[src/rtl/usb_pkg.sv]
// Shared definitions for the USB bit-stream encoder: FSM states, sync pattern,
// bit-stuffing limit, CRC16 constants and the NRZI level helper.
package usb_pkg;

  typedef enum logic [2:0] {IDLE, SYNC, DATA, CRC, EOP} usb_state_e;

  // Raw sync bits, bit i is sent i-th (six zeros then a one).
  localparam logic [6:0]  SYNC_BITS   = 7'b100_0000;
  localparam logic [2:0]  SYNC_LAST   = 3'd6;
  localparam logic [2:0]  STUFF_LIMIT = 3'd6;
  localparam logic [15:0] CRC16_POLY  = 16'h8005;
  localparam logic [15:0] CRC16_INIT  = 16'hFFFF;

  // NRZI: a raw 1 keeps the line level, a raw 0 toggles it.
  function automatic logic nrzi_level(input logic raw, input logic level);
    return raw ? level : ~level;
  endfunction

endpackage

[src/rtl/usb_crc16.sv]
// Serial CRC16 (x^16+x^15+x^2+1), one data bit per enabled cycle, data fed
// LSB first. Feeding din_i = crc_o[15] turns the register into a plain left
// shifter, which the encoder uses to stream the result out MSB first.
module usb_crc16 import usb_pkg::*; (
  input  logic        clk,
  input  logic        rst_L,
  input  logic        clear_i,
  input  logic        enable_i,
  input  logic        din_i,
  output logic [15:0] crc_o
);

  logic [15:0] crc_q, crc_d;
  logic        fb;

  // Next CRC: clear has priority over a data step.
  always_comb begin
    crc_d = crc_q;
    fb    = crc_q[15] ^ din_i;
    if (clear_i) begin
      crc_d = CRC16_INIT;
    end else if (enable_i) begin
      crc_d = {crc_q[14:0], 1'b0} ^ (fb ? CRC16_POLY : 16'h0000);
    end
  end

  // CRC register.
  always_ff @(posedge clk) begin
    if (!rst_L) crc_q <= CRC16_INIT;
    else        crc_q <= crc_d;
  end

  assign crc_o = crc_q;

endmodule

[src/rtl/bit_stream_encoder.sv]
// USB bit-stream encoder: sync, NRZI, bit stuffing, EOP timing and underrun
// abort. Optional CRC16 trailer is built when USB_CRC16_EN is defined.
module bit_stream_encoder import usb_pkg::*; (
  input  logic       clk,
  input  logic       rst_L,
  input  logic [7:0] byte_in,
  input  logic       byte_valid,
  input  logic       byte_first,
  input  logic       byte_last,
  output logic       byte_ready,
  input  logic       usb_ready,
  output logic       data_start,
  output logic       data_bit,
  output logic       data_end,
  output logic       busy,
  output logic       underrun
);

  usb_state_e  state_q, state_d;
  logic [7:0]  hold_q, hold_d, shift_q, shift_d;
  logic        hold_vld_q, hold_vld_d, hold_first_q, hold_first_d;
  logic        hold_last_q, hold_last_d, cur_last_q, cur_last_d;
  logic [4:0]  cnt_q, cnt_d;    // sync index / bits left / EOP cycle
  logic [2:0]  ones_q, ones_d, ones_n;
  logic        level_q, level_d, urun_q, urun_d;
  logic        emit, raw, stuff, boundary, take, store;
`ifdef USB_CRC16_EN
  logic        pid_q, pid_d, crc_en, crc_din;
  logic [15:0] crc;

  usb_crc16 u_crc (
    .clk      (clk),
    .rst_L    (rst_L),
    .clear_i  (data_start),
    .enable_i (crc_en),
    .din_i    (crc_din),
    .crc_o    (crc)
  );
`endif

  // Bit source, NRZI/stuff tracking, state transitions and holding register.
  always_comb begin
    state_d = state_q;  hold_d = hold_q;  hold_vld_d = hold_vld_q;
    hold_first_d = hold_first_q;  hold_last_d = hold_last_q;
    shift_d = shift_q;  cnt_d = cnt_q;  cur_last_d = cur_last_q;
    ones_d = ones_q;  level_d = level_q;  urun_d = urun_q;
    data_start = 1'b0;  data_end = 1'b0;  underrun = 1'b0;  data_bit = 1'b0;
    emit = 1'b0;  raw = 1'b0;  stuff = 1'b0;  boundary = 1'b0;  take = 1'b0;
`ifdef USB_CRC16_EN
    pid_d = pid_q;  crc_en = 1'b0;  crc_din = 1'b0;
`endif
    // Non-first bytes arriving while idle are accepted and discarded.
    store = byte_valid && !hold_vld_q && !(state_q == IDLE && !byte_first);

    case (state_q)
      SYNC: begin
        emit = 1'b1;
        raw  = SYNC_BITS[cnt_q[2:0]];
      end
      DATA, CRC: begin
        emit  = 1'b1;
        stuff = (ones_q == STUFF_LIMIT);
        if (stuff)                raw = 1'b0;
        else if (state_q == DATA) raw = shift_q[0];
`ifdef USB_CRC16_EN
        else                      raw = ~crc[15];
`else
        else                      raw = 1'b0;
`endif
      end
      default: ;
    endcase

    ones_n = raw ? ones_q + 3'd1 : 3'd0;
    if (emit) begin
      ones_d   = ones_n;
      level_d  = nrzi_level(raw, level_q);
      data_bit = level_d;
    end

    case (state_q)
      IDLE: begin
        if (hold_vld_q) begin
          if (!hold_first_q) begin
            take = 1'b1;
          end else if (usb_ready) begin
            data_start = 1'b1;  take = 1'b1;  state_d = SYNC;
            shift_d = hold_q;  cur_last_d = hold_last_q;
            cnt_d = 5'd0;  ones_d = 3'd0;  level_d = 1'b0;  urun_d = 1'b0;
`ifdef USB_CRC16_EN
            pid_d = 1'b1;
`endif
          end
        end
      end
      SYNC: begin
        if (cnt_q[2:0] == SYNC_LAST) begin
          state_d = DATA;
          cnt_d   = 5'd8;
        end else begin
          cnt_d = cnt_q + 5'd1;
        end
      end
      DATA, CRC: begin
        if (!stuff) begin
          cnt_d   = cnt_q - 5'd1;
          shift_d = {1'b0, shift_q[7:1]};
`ifdef USB_CRC16_EN
          crc_en  = (state_q == CRC) || !pid_q;
          crc_din = (state_q == DATA) ? shift_q[0] : crc[15];
`endif
        end
        // A stuff bit owed after the final bit postpones the byte boundary.
        boundary = stuff ? (cnt_q == 5'd0)
                         : (cnt_q == 5'd1 && ones_n != STUFF_LIMIT);
        if (boundary) begin
          if (state_q == DATA && !cur_last_q) begin
            if (hold_vld_q) begin
              take = 1'b1;  shift_d = hold_q;  cur_last_d = hold_last_q;
              cnt_d = 5'd8;
`ifdef USB_CRC16_EN
              pid_d = 1'b0;
`endif
            end else begin
              state_d = EOP;  cnt_d = 5'd0;  urun_d = 1'b1;
            end
          end
`ifdef USB_CRC16_EN
          else if (state_q == DATA) begin
            state_d = CRC;  cnt_d = 5'd16;  pid_d = 1'b0;
          end
`endif
          else begin
            state_d = EOP;  cnt_d = 5'd0;
          end
        end
      end
      EOP: begin
        if (cnt_q == 5'd0) begin
          data_end = 1'b1;
          underrun = urun_q;
        end
        if (cnt_q == 5'd2) begin
          state_d = IDLE;  cnt_d = 5'd0;  urun_d = 1'b0;
        end else begin
          cnt_d = cnt_q + 5'd1;
        end
      end
      default: state_d = IDLE;
    endcase

    if (take) hold_vld_d = 1'b0;
    if (store) begin
      hold_d = byte_in;  hold_vld_d = 1'b1;
      hold_first_d = byte_first;  hold_last_d = byte_last;
    end
  end

  // State and datapath registers, all cleared by reset.
  always_ff @(posedge clk) begin
    if (!rst_L) begin
      state_q <= IDLE;  hold_q <= '0;  hold_vld_q <= 1'b0;
      hold_first_q <= 1'b0;  hold_last_q <= 1'b0;  shift_q <= '0;
      cnt_q <= '0;  cur_last_q <= 1'b0;  ones_q <= '0;
      level_q <= 1'b0;  urun_q <= 1'b0;
`ifdef USB_CRC16_EN
      pid_q <= 1'b0;
`endif
    end else begin
      state_q <= state_d;  hold_q <= hold_d;  hold_vld_q <= hold_vld_d;
      hold_first_q <= hold_first_d;  hold_last_q <= hold_last_d;
      shift_q <= shift_d;  cnt_q <= cnt_d;  cur_last_q <= cur_last_d;
      ones_q <= ones_d;  level_q <= level_d;  urun_q <= urun_d;
`ifdef USB_CRC16_EN
      pid_q <= pid_d;
`endif
    end
  end

  assign byte_ready = ~hold_vld_q;
  assign busy       = (state_q != IDLE);

endmodule
[config.mk]
export PLATFORM = asap7
export DESIGN_NAME = bit_stream_encoder
export DESIGN_NICKNAME = d
export VERILOG_FILES = /design/src/rtl/usb_pkg.sv /design/src/rtl/usb_crc16.sv /design/src/rtl/bit_stream_encoder.sv
export SDC_FILE = /design/constraint.sdc
export NUM_CORES = 1
export LEC_CHECK = 0
export BUFFER_PORTS_ARGS = -buffer_cell BUFx2_ASAP7_75t_R
export CORE_MARGIN = 3
export CORE_UTILIZATION = 54
export CORNER = BC
export CTS_BUF_LIST = BUFx16f_ASAP7_75t_R
export CTS_CLUSTER_DIAMETER = 25
export DETAILED_ROUTE_END_ITERATION = 16
export PLACE_DENSITY = 0.76
export SLEW_MARGIN = 20
export SYNTH_ARGS = -nofsm -noshare
export SYNTH_HDL_FRONTEND = slang
export SYNTH_SLANG_ARGS = --single-unit
[constraint.sdc]
# times in ps, capacitances in fF
create_clock -name clk -period 208 [get_ports clk]
set_input_delay 10.4 -clock clk [delete_from_list [all_inputs] [get_ports clk]]
set_output_delay 10.4 -clock clk [all_outputs]
set_load 2 [all_outputs]
* Yosys cells after proc, flatten, opt, wreduce, memory -nomap -nowiden
Memories as Yosys holds them, arrays and structs flattened. A register that Yosys moved wholly into a read port is not among the register bits.
Index checks and enable logic that the tools add are counted.
** Storage, ports and cells
- Bits in registers :: 33
- Memory bits (read-only) :: 8
- Input port bits :: 14
- Output and inout bits :: 6
- Word-level logic and storage cells :: 141
- Memories kept :: 1
** Memory list
- (no name shown) :: depth 8, width 1, rd ports 1, clocked after memory_dff 1, wr ports 0, line bit_stream_encoder.sv:58 : raw = SYNC_BITS[cnt_q[2:0]];
** Cells by class
- Add/subtract/negate cells :: 3
- $lt $le $gt $ge :: 1
- Eq/ne operators :: 20
- Muxes and demuxes :: 80
- Bitwise operators :: 2
- Reduce and logical (&&, ||, !) cells :: 23
** Operator list (count)
- 2-to-1 mux 8 bit :: 7
- 2-to-1 mux 3 bit :: 16
- 2-to-1 mux 1 bit :: 41
- 2-to-1 mux 5 bit :: 8
- case mux 5 bit (4 select lines) :: 1
- inequality test 2 bit, second input constant :: 9
- case mux 8 bit (2 select lines) :: 1
- AND reduction 7 bit :: 2
- case mux 3 bit (4 select lines) :: 1
- == test 3 bit, second input constant :: 3
- inequality test 3 bit, second input constant :: 3
- AND reduction 8 bit :: 1
- == test 3 x 2 -> 1 bit, second input constant :: 2
- case mux 1 bit (2 select lines) :: 3
- nonzero test 3 bit :: 2
- adder 5 x 1 -> 5 bit, second input constant :: 1
- == test 5 x 1 -> 1 bit, second input constant :: 1
- == test 5 x 2 -> 1 bit, second input constant :: 1
- logical AND 1 bit :: 5
- zero test 5 bit :: 1
- AND reduction 5 bit :: 1
- subtractor 5 x 1 -> 5 bit, second input constant :: 1
- zero test 1 bit :: 4
- < comparator 3 x 4 -> 1 bit, second input constant :: 1
- other kinds (11) :: 13

* Logic depth before layout (Yosys ltp)
Gate-level depths: netlist (run 1).
- Depth after elaboration :: 12
- Gate-level depth with buffers :: 8
- Mapped depth without buffers :: 7

* Worst setup path before layout (run 1)
Ideal clock, no wire load.
- Kind :: register to register
- Start :: register ones_q[0]
- End :: register shift_q[0]
- Setup time :: 15.2 ps
- Arrival :: 216.9 ps
- Data required time :: 192.8 ps
- Path slack :: -24.1 ps
- Cell stages (with the launch flop) :: 9
- Path buffers :: 2
- Period minus slack after synthesis :: 232.1 ps
- Path through :: DFFHQNx1 > INVx1 > OR3x1 > BUFx3 > OA211x2 > BUFx4f > AOI21x1 > OA21x2 > OA211x2
** On the way
- Longest elaborated chain between the ends :: 9
** Ends and longest elaborated chain
- from (decl) :: line bit_stream_encoder.sv:24 : logic [2:0] ones_q, ones_d, ones_n;
- from (signal assigned) :: line bit_stream_encoder.sv:173 : ones_q <= ones_d; level_q <= level_d; urun_q <= urun_d;
- == test 3 bit :: line bit_stream_encoder.sv:62 : stuff = (ones_q == STUFF_LIMIT);
- 2-to-1 mux 1 bit :: line bit_stream_encoder.sv:63 : if (stuff) raw = 1'b0;
- case mux 1 bit (2 select lines) :: line bit_stream_encoder.sv:55 : case (state_q)
- 2-to-1 mux 3 bit :: line bit_stream_encoder.sv:74 : ones_n = raw ? ones_q + 3'd1 : 3'd0;
- inequality test 3 bit :: line bit_stream_encoder.sv:115 : : (cnt_q == 5'd1 && ones_n != STUFF_LIMIT);
- logical AND 1 bit :: line bit_stream_encoder.sv:115
- 2-to-1 mux 1 bit :: line bit_stream_encoder.sv:114 : boundary = stuff ? (cnt_q == 5'd0)
- 2-to-1 mux 8 bit * :: line bit_stream_encoder.sv:116 : if (boundary) begin
- case mux 8 bit (2 select lines) * :: line bit_stream_encoder.sv:81 : case (state_q)
- to (signal assigned) :: line bit_stream_encoder.sv:172 : shift_q <= shift_d; cnt_q <= cnt_d; cur_last_q <= cur_last_d;
- to (decl) :: line bit_stream_encoder.sv:20 : logic [7:0] hold_q, hold_d, shift_q, shift_d;
Every way passes the cells marked *; elsewhere a longest branch is shown, timed or not.
A chain may end at the register's enable or synchronous reset.

* Worst setup path in the final report (run 1)
- Start :: register state_q[1]
- End :: register cur_last_q
** On the way
- Longest elaborated chain between the ends :: 10
** Ends and longest elaborated chain
- from (decl) :: line bit_stream_encoder.sv:19 : usb_state_e state_q, state_d;
- from (signal assigned) :: line bit_stream_encoder.sv:170 : state_q <= state_d; hold_q <= hold_d; hold_vld_q <= hold_vld_d;
- == test 3 x 2 -> 1 bit
- 2-to-1 mux 1 bit :: line bit_stream_encoder.sv:64 : else if (state_q == DATA) raw = shift_q[0];
- 2-to-1 mux 1 bit :: line bit_stream_encoder.sv:63
- case mux 1 bit (2 select lines) :: line bit_stream_encoder.sv:55
- 2-to-1 mux 3 bit :: line bit_stream_encoder.sv:74
- inequality test 3 bit :: line bit_stream_encoder.sv:115
- logical AND 1 bit :: line bit_stream_encoder.sv:115
- 2-to-1 mux 1 bit :: line bit_stream_encoder.sv:114
- inequality test 2 bit (no source line)
- AND reduction 7 bit (no source line)
- to (signal assigned) :: line bit_stream_encoder.sv:172
- to (decl) :: line bit_stream_encoder.sv:22 : logic hold_last_q, hold_last_d, cur_last_q, cur_last_d;
Several ways; a longest one is shown, not always the timed one.

==> summary.md, run 1 <==
| Metric | Value |
|---|---|
| Max Freq | `4692 MHz` |
| Drt first pass iters | `2` |
| RSZ-0062 raised after global routing | `true` |
| Via count | `2556` |
| Net Sw Frac | `33.22%` |
| Setup ws final | `-5.129 ps` |
| Startpoint types | `flop` |
| Pre-CTS setup slack | `-6.825 ps` |
| Synth area leaders | `DFFHQNx1 31%, NAND2x1 9.0%, OA211x2 8.0%, AO211x2 5.1%, OA21x2 4.8%` |
| Max cap viols | `0` |
| Final period util | `102.5%` |
| Post-synth top area cell | `DFFHQNx1` |
| CP Launch Point | `state_q[1]$_SDFFE_PN0P_` |
| Fin cells | `371` |
| Die H | `13.71 um` |
| Register clock-pin slew on the reported worst setup and hold paths | `8 ps` |
| Synth async-reset ratio | `0%` |
| Root Driver | `BUFx16f` |
| Min-Delay Startpoint | `byte_valid` |
| Share of cells above drive strength 1 | `52.68%` |
| Violated checks | `setup timing` |
| Global-route wire length before repair | `1110 um` |
| Internal power | `0.9001 mW` |
| CP peak stage delay | `43 ps` |
| Seq pwr share | `28.1%` |
| CTS tree | `built` |
| Synthesized instance count | `249` |
| Hold Violations, Final | `0` |
| Share of total power in the clock network | `25.7%` |
| Most frequent cell on the critical path | `BUFx3` |
| I/O pins | `20` |
| Worst EP required | `230 ps` |
| Vias in the first global route | `2303` |
| Pwr/cell area | `32960 nW/um2` |
| Overflow after GRT | `0` |
| Synthesis-stage register bit count | `34` |
| Outcome | `finished with violations` |
| Clock Tree Buf Depth | `2` |
| Final worst path period need | `213.1 ps` |
| Cell variety after synth | `37` |
| Clk sinks | `34` |
| Syn_nets | `263` |
| Final nets | `330` |
| Crit-path cells | `BUFx3 > INVx3 > BUFx6f > AND4x1 > OA211x2 > AOI21x1 > BUFx3 > OAI21x1 > AND3x1` |
| CP arrival | `235 ps` |
| Avg WL per Cell | `1.900 um` |
| Total GRT Usage | `4.395%` |
| Largest net degree at the start of global routing | `31` |
| Max transition margin | `76.39%` |
| Yosys warns | `1` |
| Synthesized area | `32.08 um2` |
| Synth top area share | `30.91%` |
| Register area share after synthesis | `30.91%` |
| Post-route ant nets | `0` |
| Max Slew Vio Count | `0` |
| Setup crit end kind | `flop` |
| Avg Cell Area, Syn | `0.1288 um2` |
| M2 layer usage reported by global route | `9.538%` |
| Fillers | `255` |
| Area Overhead vs Synth | `27.50%` |
| Antenna Cells | `0` |
| Placed insts | `345` |
| M4 usage | `2.225%` |
| Via-to-Cell Ratio | `6.889` |
| # port buffers | `19` |
| H-tree depth | `2` |
| Die area | `187.9 um2` |
| Comb pwr share | `46.1%` |
| LEAKAGE | `30.45 nW` |
| M3 usage | `8.313%` |
| Starting Density | `57.38%` |
| Setup CP Type | `reg -> reg` |
| DRT iter0 DRCs | `87` |
| Dpl hpwl | `502.1 um` |
| Num CTS Buffers | `5` |
| Num rows | `27` |
| Busiest grt layer | `M2` |
| GPL Wtd Cong | `0.5473` |
| Finish-stage setup viols | `9` |
| HP Class | `in -> reg` |
| Die extent in x | `13.71 um` |
| Core Region | `55.90 um2` |
| Final WL | `705 um` |
| Cell at the slowest stage of the critical path | `DFFHQNx1` |
| VDD IR max | `11090 uV` |
| Clock skew | `2.564 ps` |
| Total Power Consumption | `1.348 mW` |
| Post-synth top flop | `DFFHQNx1` |
| DR DRC count | `0` |
| Sw power | `0.4479 mW` |
| FF-to-FF Start | `state_q[1]$_SDFFE_PN0P_` |
| Worst Tran Pin Value | `75.57 ps` |
| Clock Latency Late Sink | `32 ps` |
| Critical Path Fanout Max | `10` |
## critical path: cells and delay by family (launching register included)
family / cells / cell delay, ps
buffers and inverters: 4 / 61
AND/OR/NAND/NOR: 2 / 42
AO/OA/AOI/OAI: 3 / 55
flip-flops: 1 / 43
## what timing repair did
action                                  CTS  global route
pin swaps                                 7             7
gates resized for setup                   3             6
endpoints found under the setup margin    9            16
hold endpoints to repair                  9             0
hold buffers                              9             0
gates cloned                              0             1
setup buffers                             5             3
## through the flow
step / instance area [um2] / hold slack (ps) / setup TNS (ps) / util (%)
after global placement: 37.35 / 32.82 / -32.99 / 66.82
after detailed placement: 37.35 / 33.01 / -40.64 / 66.82
after CTS: 40.34 / 4.791 / -12.27 / 72.17
final: 40.90 / 5.819 / -36.03 / 73.16
after global routing: 40.90 / 4.140 / -66.29 / 73.16
after floorplan: 32.25 / 21.48 / -86.94 / -
## final cells by class
type                    count  area [um2]  share of cell area [%]
clock buffers               5       1.604                   3.922
inverters                  24       1.137                   2.781
clock inverters             3      0.2479                  0.6061
flip-flops and latches     34       9.987                   24.42
well taps                  54       1.575                   3.850
repair buffers             72       6.255                   15.29
multi-input cells         179       20.09                   49.13
## final timing paths
path | slack (ps) | cells after the start | to
hold / removal | 6 | 3 | hold_first_q$_SDFFE_PN0P_
setup reg to reg | -5 | 9 | cur_last_q$_SDFFE_PN0P_
setup / recovery | -5 | 9 | cur_last_q$_SDFFE_PN0P_
hold reg to reg | 47 | 2 | cur_last_q$_SDFFE_PN0P_
## placed cells by master (no fill, tap or decap), types with 3 or more instances in the layout
cell type and n:
AND3x1 12, AOI21x1 9, AO32x1 3, DFFHQNx2 5, AO21x1 11, NAND2x1 32
INVx3 4, XNOR2x2 3, OR3x1 10, AO221x1 3, DFFHQNx1 29, INVx1 20
BUFx16f 5, OA211x2 22, OR4x1 5, BUFx2 27, AO21x2 3, OR2x2 5
OAI21x1 5, AO211x2 7, AND2x2 11, OA21x2 15, BUFx6f 6, BUFx3 39
## sequential cells by signal (all words and copies together), names as in the netlist, named ones only
register      flops
hold_last_q       1
urun_q            1
cur_last_q        1
hold_vld_q        1
cnt_q             5
ones_q            3
hold_q            8
shift_q           8
state_q           3
level_q           1
hold_first_q      1
## power groups by stage
stage	clock, mW	combinational [mW]	sequential [mW]
global placement	0	0.571	0.386
global route	0.359	0.643	0.381
detailed placement	0	0.574	0.385
finish	0.347	0.622	0.379
floorplan	0	0.458	0.384
CTS	0.348	0.601	0.379
## synth_stat cells, types with 3 or more instances
master / instances
NAND2x1: 33
OR4x1: 5
AO32x1: 3
BUFx2: 5
OA211x2: 22
AO221x1: 3
AO21x1: 13
DFFHQNx1: 34
OR3x1: 10
XNOR2x2: 3
BUFx3: 4
INVx1: 21
OR2x2: 5
AO211x2: 7
AND3x1: 12
AOI21x1: 8
AND2x2: 12
OAI21x1: 5
OA21x2: 15
## per-layer routing
| metal | share of wire, % | wire length [um] |
|---|---|---|
| M5 | 3.0 | 21 |
| M3 | 48 | 335 |
| M6 | 0 | 0 |
| M4 | 12 | 83 |
| M7 | 0 | 0 |
| M2 | 37 | 264 |
## cells by family (layout without fill, tap and decap cells)
logic type | after synthesis | count (layout) | share of synthesized area [%]
flops | 34 | 34 | 30.91
simple gates | 90 | 90 | 26.95
buf+inv | 37 | 104 | 7.318
xor+xnor | 5 | 5 | 2.500
compound gates | 83 | 84 | 32.32
No activity file was read; power rests on OpenSTA's default activity.
==> inputs of run 2 (changes only) <==
Settings changed: BUFFER_PORTS_ARGS -buffer_cell BUFx2_ASAP7_75t_R to not set, CORE_UTILIZATION 54 to 57, DONT_BUFFER_PORTS set to 1, PLACE_DENSITY 0.76 to 0.89.
Clock period 208 ps to 190 ps, I/O delays scaled along.
==> run 2 against run 1 <==
  * The flow still finishes with violations (setup timing)
  * Sequential share of layout area fell by 1.3 points
  * Power is 18% higher
  * Die area decreased by 3.0%
==> summary.md, run 2 (same netlist as run 1, synthesis figures left out) <==
| Metric | Value |
|---|---|
| Max Freq | `4612 MHz` |
| Total Power Consumption | `1.592 mW` |
| Via count | `3080` |
| Busiest grt layer | `M3` |
| Share of cells above drive strength 1 | `56.46%` |
| Starting Density | `61.32%` |
| Total GRT Usage | `6.096%` |
| Most frequent cell on the critical path | `BUFx3` |
| Register area | `9.958 um2` |
| Root Driver | `BUFx16f` |
| Final worst path period need | `216.8 ps` |
| Max Slew Vio Count | `0` |
| Via-to-Cell Ratio | `8.000` |
| LEAKAGE | `34.07 nW` |
| Finish-stage setup viols | `30` |
| Core Region | `52.31 um2` |
| M2 layer usage reported by global route | `11.75%` |
| CP bufs+invs | `3` |
| Clock Tree Buf Depth | `2` |
| RSZ-0062 raised after global routing | `true` |
| Most common cell after layout, fill and taps aside | `BUFx3` |
| Crit-path cells | `BUFx3 > INVx4 > OR4x1 > AO21x2 > AOI21x1 > BUFx3 > AO31x2 > OA211x2` |
| HP Class | `in -> reg` |
| Die H | `13.50 um` |
| Die area | `182.3 um2` |
| DRT iter0 DRCs | `93` |
| Worst EP required | `212 ps` |
| # port buffers | `0` |
| Clock skew | `2.250 ps` |
| Largest net degree at the start of global routing | `31` |
| CP peak stage delay | `40 ps` |
| Final nets | `346` |
| Num CTS Buffers | `5` |
| Register clock-pin slew on the reported worst setup and hold paths | `9 ps` |
| Largest registers | `hold_q: 8 flops, shift_q: 8 flops, cnt_q: 5 flops` |
| Crit path max-delay family | `compound AO/OA/AOI/OAI gates` |
| CTS tree | `built` |
| Pre-CTS setup slack | `-26.62 ps` |
| H-tree depth | `2` |
| Drt first pass iters | `4` |
| Dpl hpwl | `537.6 um` |
| Setup crit end kind | `flop` |
| GPL Wtd Cong | `0.5340` |
| Overflow after GRT | `0` |
| Pwr/cell area | `37010 nW/um2` |
| Final WL | `1018 um` |
| Clk sinks | `34` |
| Hold Violations, Final | `0` |
| Area Overhead vs Synth | `34.09%` |
| Cell at the slowest stage of the critical path | `DFFHQNx1` |
| Post-layout util | `82.22%` |
| Avg WL per Cell | `2.644 um` |
| Setup CP Type | `reg -> reg` |
| Startpoint types | `flop` |
| I/O pins | `20` |
| Global-route wire length before repair | `1431 um` |
| Violated checks | `setup timing` |
| Num rows | `26` |
| Final instance area | `43.01 um2` |
| Post-DP Area | `36.99 um2` |
| Die extent in x | `13.50 um` |
| CP arrival | `239 ps` |
| DR DRC count | `0` |
| Critical Path Fanout Max | `6` |
| Fillers | `166` |
| Setup ws final | `-26.84 ps` |
| Worst Tran Pin Value | `73.76 ps` |
| Max transition margin | `76.95%` |
| Max cap viols | `0` |
| VDD IR max | `8821 uV` |
| Vias in the first global route | `2746` |
| Post-route ant nets | `0` |
| Clock Latency Late Sink | `32 ps` |
| Final period util | `114.1%` |
| Final TNS setup | `-451.0 ps` |
| M3 usage | `13.36%` |
| M4 usage | `2.666%` |
| Outcome | `finished with violations` |
| Area of the multi-input gates | `20.40 um2` |
| Antenna Cells | `0` |
| Commonest non-fill, non-tap cells in the layout | `57 x BUFx3, 31 x DFFHQNx1, 29 x NAND2x1` |
## run 2: stage by stage
stage / hold slack, ps / cells
after floorplan: 20.58 / 249
after global placement: 12.99 / 337
after detailed placement: 13.03 / 337
after CTS: 2.344 / 382
after global routing: 0.8601 / 385
final: 1.142 / 385
## run 2: area by class of cell
type,count,area share [%]
inverter,24,2.712
sequential,34,23.15
clock inverter,3,0.5763
tap,52,3.525
multi-input combinational,178,47.42
timing repair buffer,89,18.88
clock buffer,5,3.729
## run 2: routing by layer
metal / part of all wire (%) / wire (um)
M6: 0 / 0
M7: 0 / 0
M5: 3.5 / 36
M3: 51 / 521
M2: 31 / 312
M4: 15 / 149
## run 2: worst paths after layout
kind                            cells after the start                       end               startpoint  slack, ps
worst max-delay path                                8                      flop  state_q[1]$_SDFFE_PN0P_        -27
worst min-delay path                                2  hold_last_q$_SDFFE_PN0P_                byte_last          1
worst max register to register                      8                      flop  state_q[1]$_SDFFE_PN0P_        -27
worst min register to register                      2   shift_q[7]$_SDFFE_PN0P_   hold_q[7]$_SDFFE_PN0P_         51
## run 2: worst register-to-register path, stage delays in order (launching register included)
cell	delay, ps
DFFHQNx1	40
BUFx3	19
INVx4	8
OR4x1	32
AO21x2	26
AOI21x1	24
BUFx3	21
AO31x2	16
OA211x2	20
## run 2: report_power, final
group	total [mW]	internal, mW	switching (mW)
Combinational	0.792	0.422	0.370
Sequential	0.416	0.370	0.0452
Clock	0.384	0.249	0.136
## run 2: timing repair
action / 4_1_cts / 5_1_grt
hold endpoints to repair: 33 / 2
setup buffers: 17 / 3
gates cloned: 0 / 1
hold buffers: 21 / 2
pin swaps: 17 / 8
gates resized for setup: 11 / 11
endpoints found under the setup margin: 20 / 29
==> inputs of run 3 (changes only) <==
Settings changed: CORE_UTILIZATION 57 to 41, PLACE_DENSITY 0.89 to 0.71.
==> run 3 against run 2 <==
  * The run ends with hold timing, setup timing unresolved
  * Worst setup slack improved by 12 ps
  * Non-clock buffer count fell by 8
  * Worst hold slack got worse by 22 ps
  * Wire length fell by 28%
  * Critical path depth fell by 1
  * Count of clock-buffer cells in the layout rose by 2
  * Largest power group unchanged
  * Power rose by 2.5%
  * Die area rose by 21%
  * Sequential share of layout area fell by 0.17 points
  * Combinational power fell by 6.2%
  * Final cell count rose by 0.52%
==> summary.md, run 3 (same netlist as run 1, synthesis figures left out) <==
| Metric | Value |
|---|---|
| Outcome | `finished with violations` |
| Violated checks | `hold timing, setup timing` |
| Finish-stage setup viols | `22` |
| Clock skew | `2.369 ps` |
| Share of cells above drive strength 1 | `54.46%` |
| Max transition margin | `83.71%` |
| Register area | `9.944 um2` |
| Internal power | `1.124 mW` |
| I/O pins | `20` |
| Max Slew Vio Count | `0` |
| Final WL | `737 um` |
| Core Region | `73.67 um2` |
| Final nets | `338` |
| Global-route wire length before repair | `1173 um` |
| DRT iter0 DRCs | `83` |
| Overflow after GRT | `0` |
| Clk sinks | `34` |
| Antenna Cells | `0` |
| CP arrival | `227 ps` |
| Most common cell after layout, fill and taps aside | `BUFx3` |
| Hold Violations, Final | `28` |
| Die H | `14.85 um` |
| Setup CP Type | `reg -> reg` |
| LEAKAGE | `34.17 nW` |
| Hold Buf Count CTS | `14` |
| Final instance area | `43.26 um2` |
| Max Freq | `4888 MHz` |
| Comb pwr share | `45.6%` |
| Num CTS Buffers | `5` |
| Setup crit end kind | `flop` |
| Clock Latency Late Sink | `33 ps` |
| Worst Tran Pin Value | `52.13 ps` |
| Avg WL per Cell | `1.904 um` |
| Via-to-Cell Ratio | `6.597` |
| VDD IR max | `8558 uV` |
| Max cap viols | `0` |
| Area Overhead vs Synth | `34.86%` |
| Commonest non-fill, non-tap cells in the layout | `55 x BUFx3, 32 x NAND2x1, 32 x DFFHQNx1` |
| Final worst path period need | `204.6 ps` |
| Vias in the first global route | `2398` |
| Final period util | `107.7%` |
| Net Sw Frac | `31.06%` |
| Fillers | `336` |
| GPL Wtd Cong | `0.5296` |
| CTS tree | `built` |
| Worst hold slack | `-20.81 ps` |
| Worst EP required | `212 ps` |
| Largest net degree at the start of global routing | `31` |
| Setup ws final | `-14.59 ps` |
| Starting Density | `43.54%` |
| Via count | `2553` |
| DR DRC count | `0` |
| Drt first pass iters | `3` |
| Root Driver | `BUFx16f` |
| Critical Path Fanout Max | `6` |
| Sw power | `0.5066 mW` |
| Total Power Consumption | `1.631 mW` |
| HP Class | `in -> reg` |
| Pwr/cell area | `37700 nW/um2` |
| Post-route ant nets | `0` |
| Wire length on M3 | `344 um` |
| Register clock-pin slew on the reported worst setup and hold paths | `9 ps` |
| Dpl hpwl | `512.8 um` |
| Largest registers | `hold_q: 8 flops, shift_q: 8 flops, cnt_q: 5 flops` |
| Post-layout util | `58.72%` |
| RSZ-0062 raised after global routing | `true` |
| Share of total power in the clock network | `29.1%` |
| Post-DP Area | `37.63 um2` |
| Die extent in x | `14.85 um` |
| WL M2 | `273 um` |
| Startpoint types | `flop` |
| Seq pwr share | `25.3%` |
| # port buffers | `0` |
| Area of the multi-input gates | `20.46 um2` |
| Clock Tree Buf Depth | `2` |
| Final TNS setup | `-190.0 ps` |
| Num rows | `31` |
| Die area | `220.4 um2` |
| H-tree depth | `2` |
| Total GRT Usage | `3.981%` |
| M4 wire length | `92 um` |
[run 3: cell types whose count changed in the layout (fill, tap and decap cells not counted), sizes merged]
cell,change
BUF,-6
INV,-2
[run 3: worst paths after layout]
| check | start | slack (ps) | depth (start not counted) | to |
|---|---|---|---|---|
| worst max-delay path | cnt_q[0]$_SDFFE_PN0P_ | -15 | 7 | shift_q[4]$_SDFFE_PN0P_ |
| worst min register to register | hold_q[7]$_SDFFE_PN0P_ | 46 | 2 | shift_q[7]$_SDFFE_PN0P_ |
| worst min-delay path | rst_L | -21 | 1 | cnt_q[0]$_SDFFE_PN0P_ |
| worst max register to register | cnt_q[0]$_SDFFE_PN0P_ | -15 | 7 | shift_q[4]$_SDFFE_PN0P_ |
[run 3: cell type report]
| cell class | count | area share, % |
|---|---|---|
| multi-input cells | 178 | 47.29 |
| repair buffers | 81 | 17.53 |
| inverters | 24 | 2.663 |
| clock buffers | 7 | 5.190 |
| flip-flops and latches | 34 | 22.99 |
| well taps | 62 | 4.179 |
| clock inverters | 1 | 0.1685 |
[run 3: power groups by stage]
stage	Clock [mW]	Combinational [mW]	Sequential [mW]
2_1_floorplan	0	0.502	0.421
3_3_place_gp	0	0.642	0.421
3_5_place_dp	0	0.646	0.421
4_1_cts	0.475	0.738	0.413
5_1_grt	0.486	0.769	0.416
6_report	0.475	0.743	0.413
[run 3: repair_timing]
action                     CTS  global route
gates cloned                 0             0
setup endpoints to repair   20            28
setup buffers               15             1
hold endpoints to repair    33            28
resized for setup           11             3
pin swaps                   20            10
[run 3: layer usage]
metal  vias up  track usage (%)  share of wire [%]
M7           -                0                  0
M5           0            1.472                3.5
M1        1044                -                  -
M4          15            2.131                 12
M2        1373            8.407                 37
M6           0                0                  0
M3         121            7.406                 47
[run 3: worst max-delay path, stage by stage (launching register included)]
cell,delay [ps]
DFFHQNx1,42
AND5x2,37
AND5x2,26
AO21x2,20
BUFx6f,16
AO211x2,18
OA21x2,15
OA211x2,18
[run 3: stage by stage]
| stage | hold WS [ps] | setup slack (ps) | cells |
|---|---|---|---|
| 3_5_place_dp | 13.45 | -19.35 | 349 |
| 2_1_floorplan | 20.58 | -27.75 | 249 |
| 5_1_grt | -21.29 | -18.90 | 387 |
| 3_3_place_gp | 13.19 | -18.58 | 349 |
| 4_1_cts | -21.50 | -13.78 | 386 |
| 6_report | -20.81 | -14.59 | 387 |
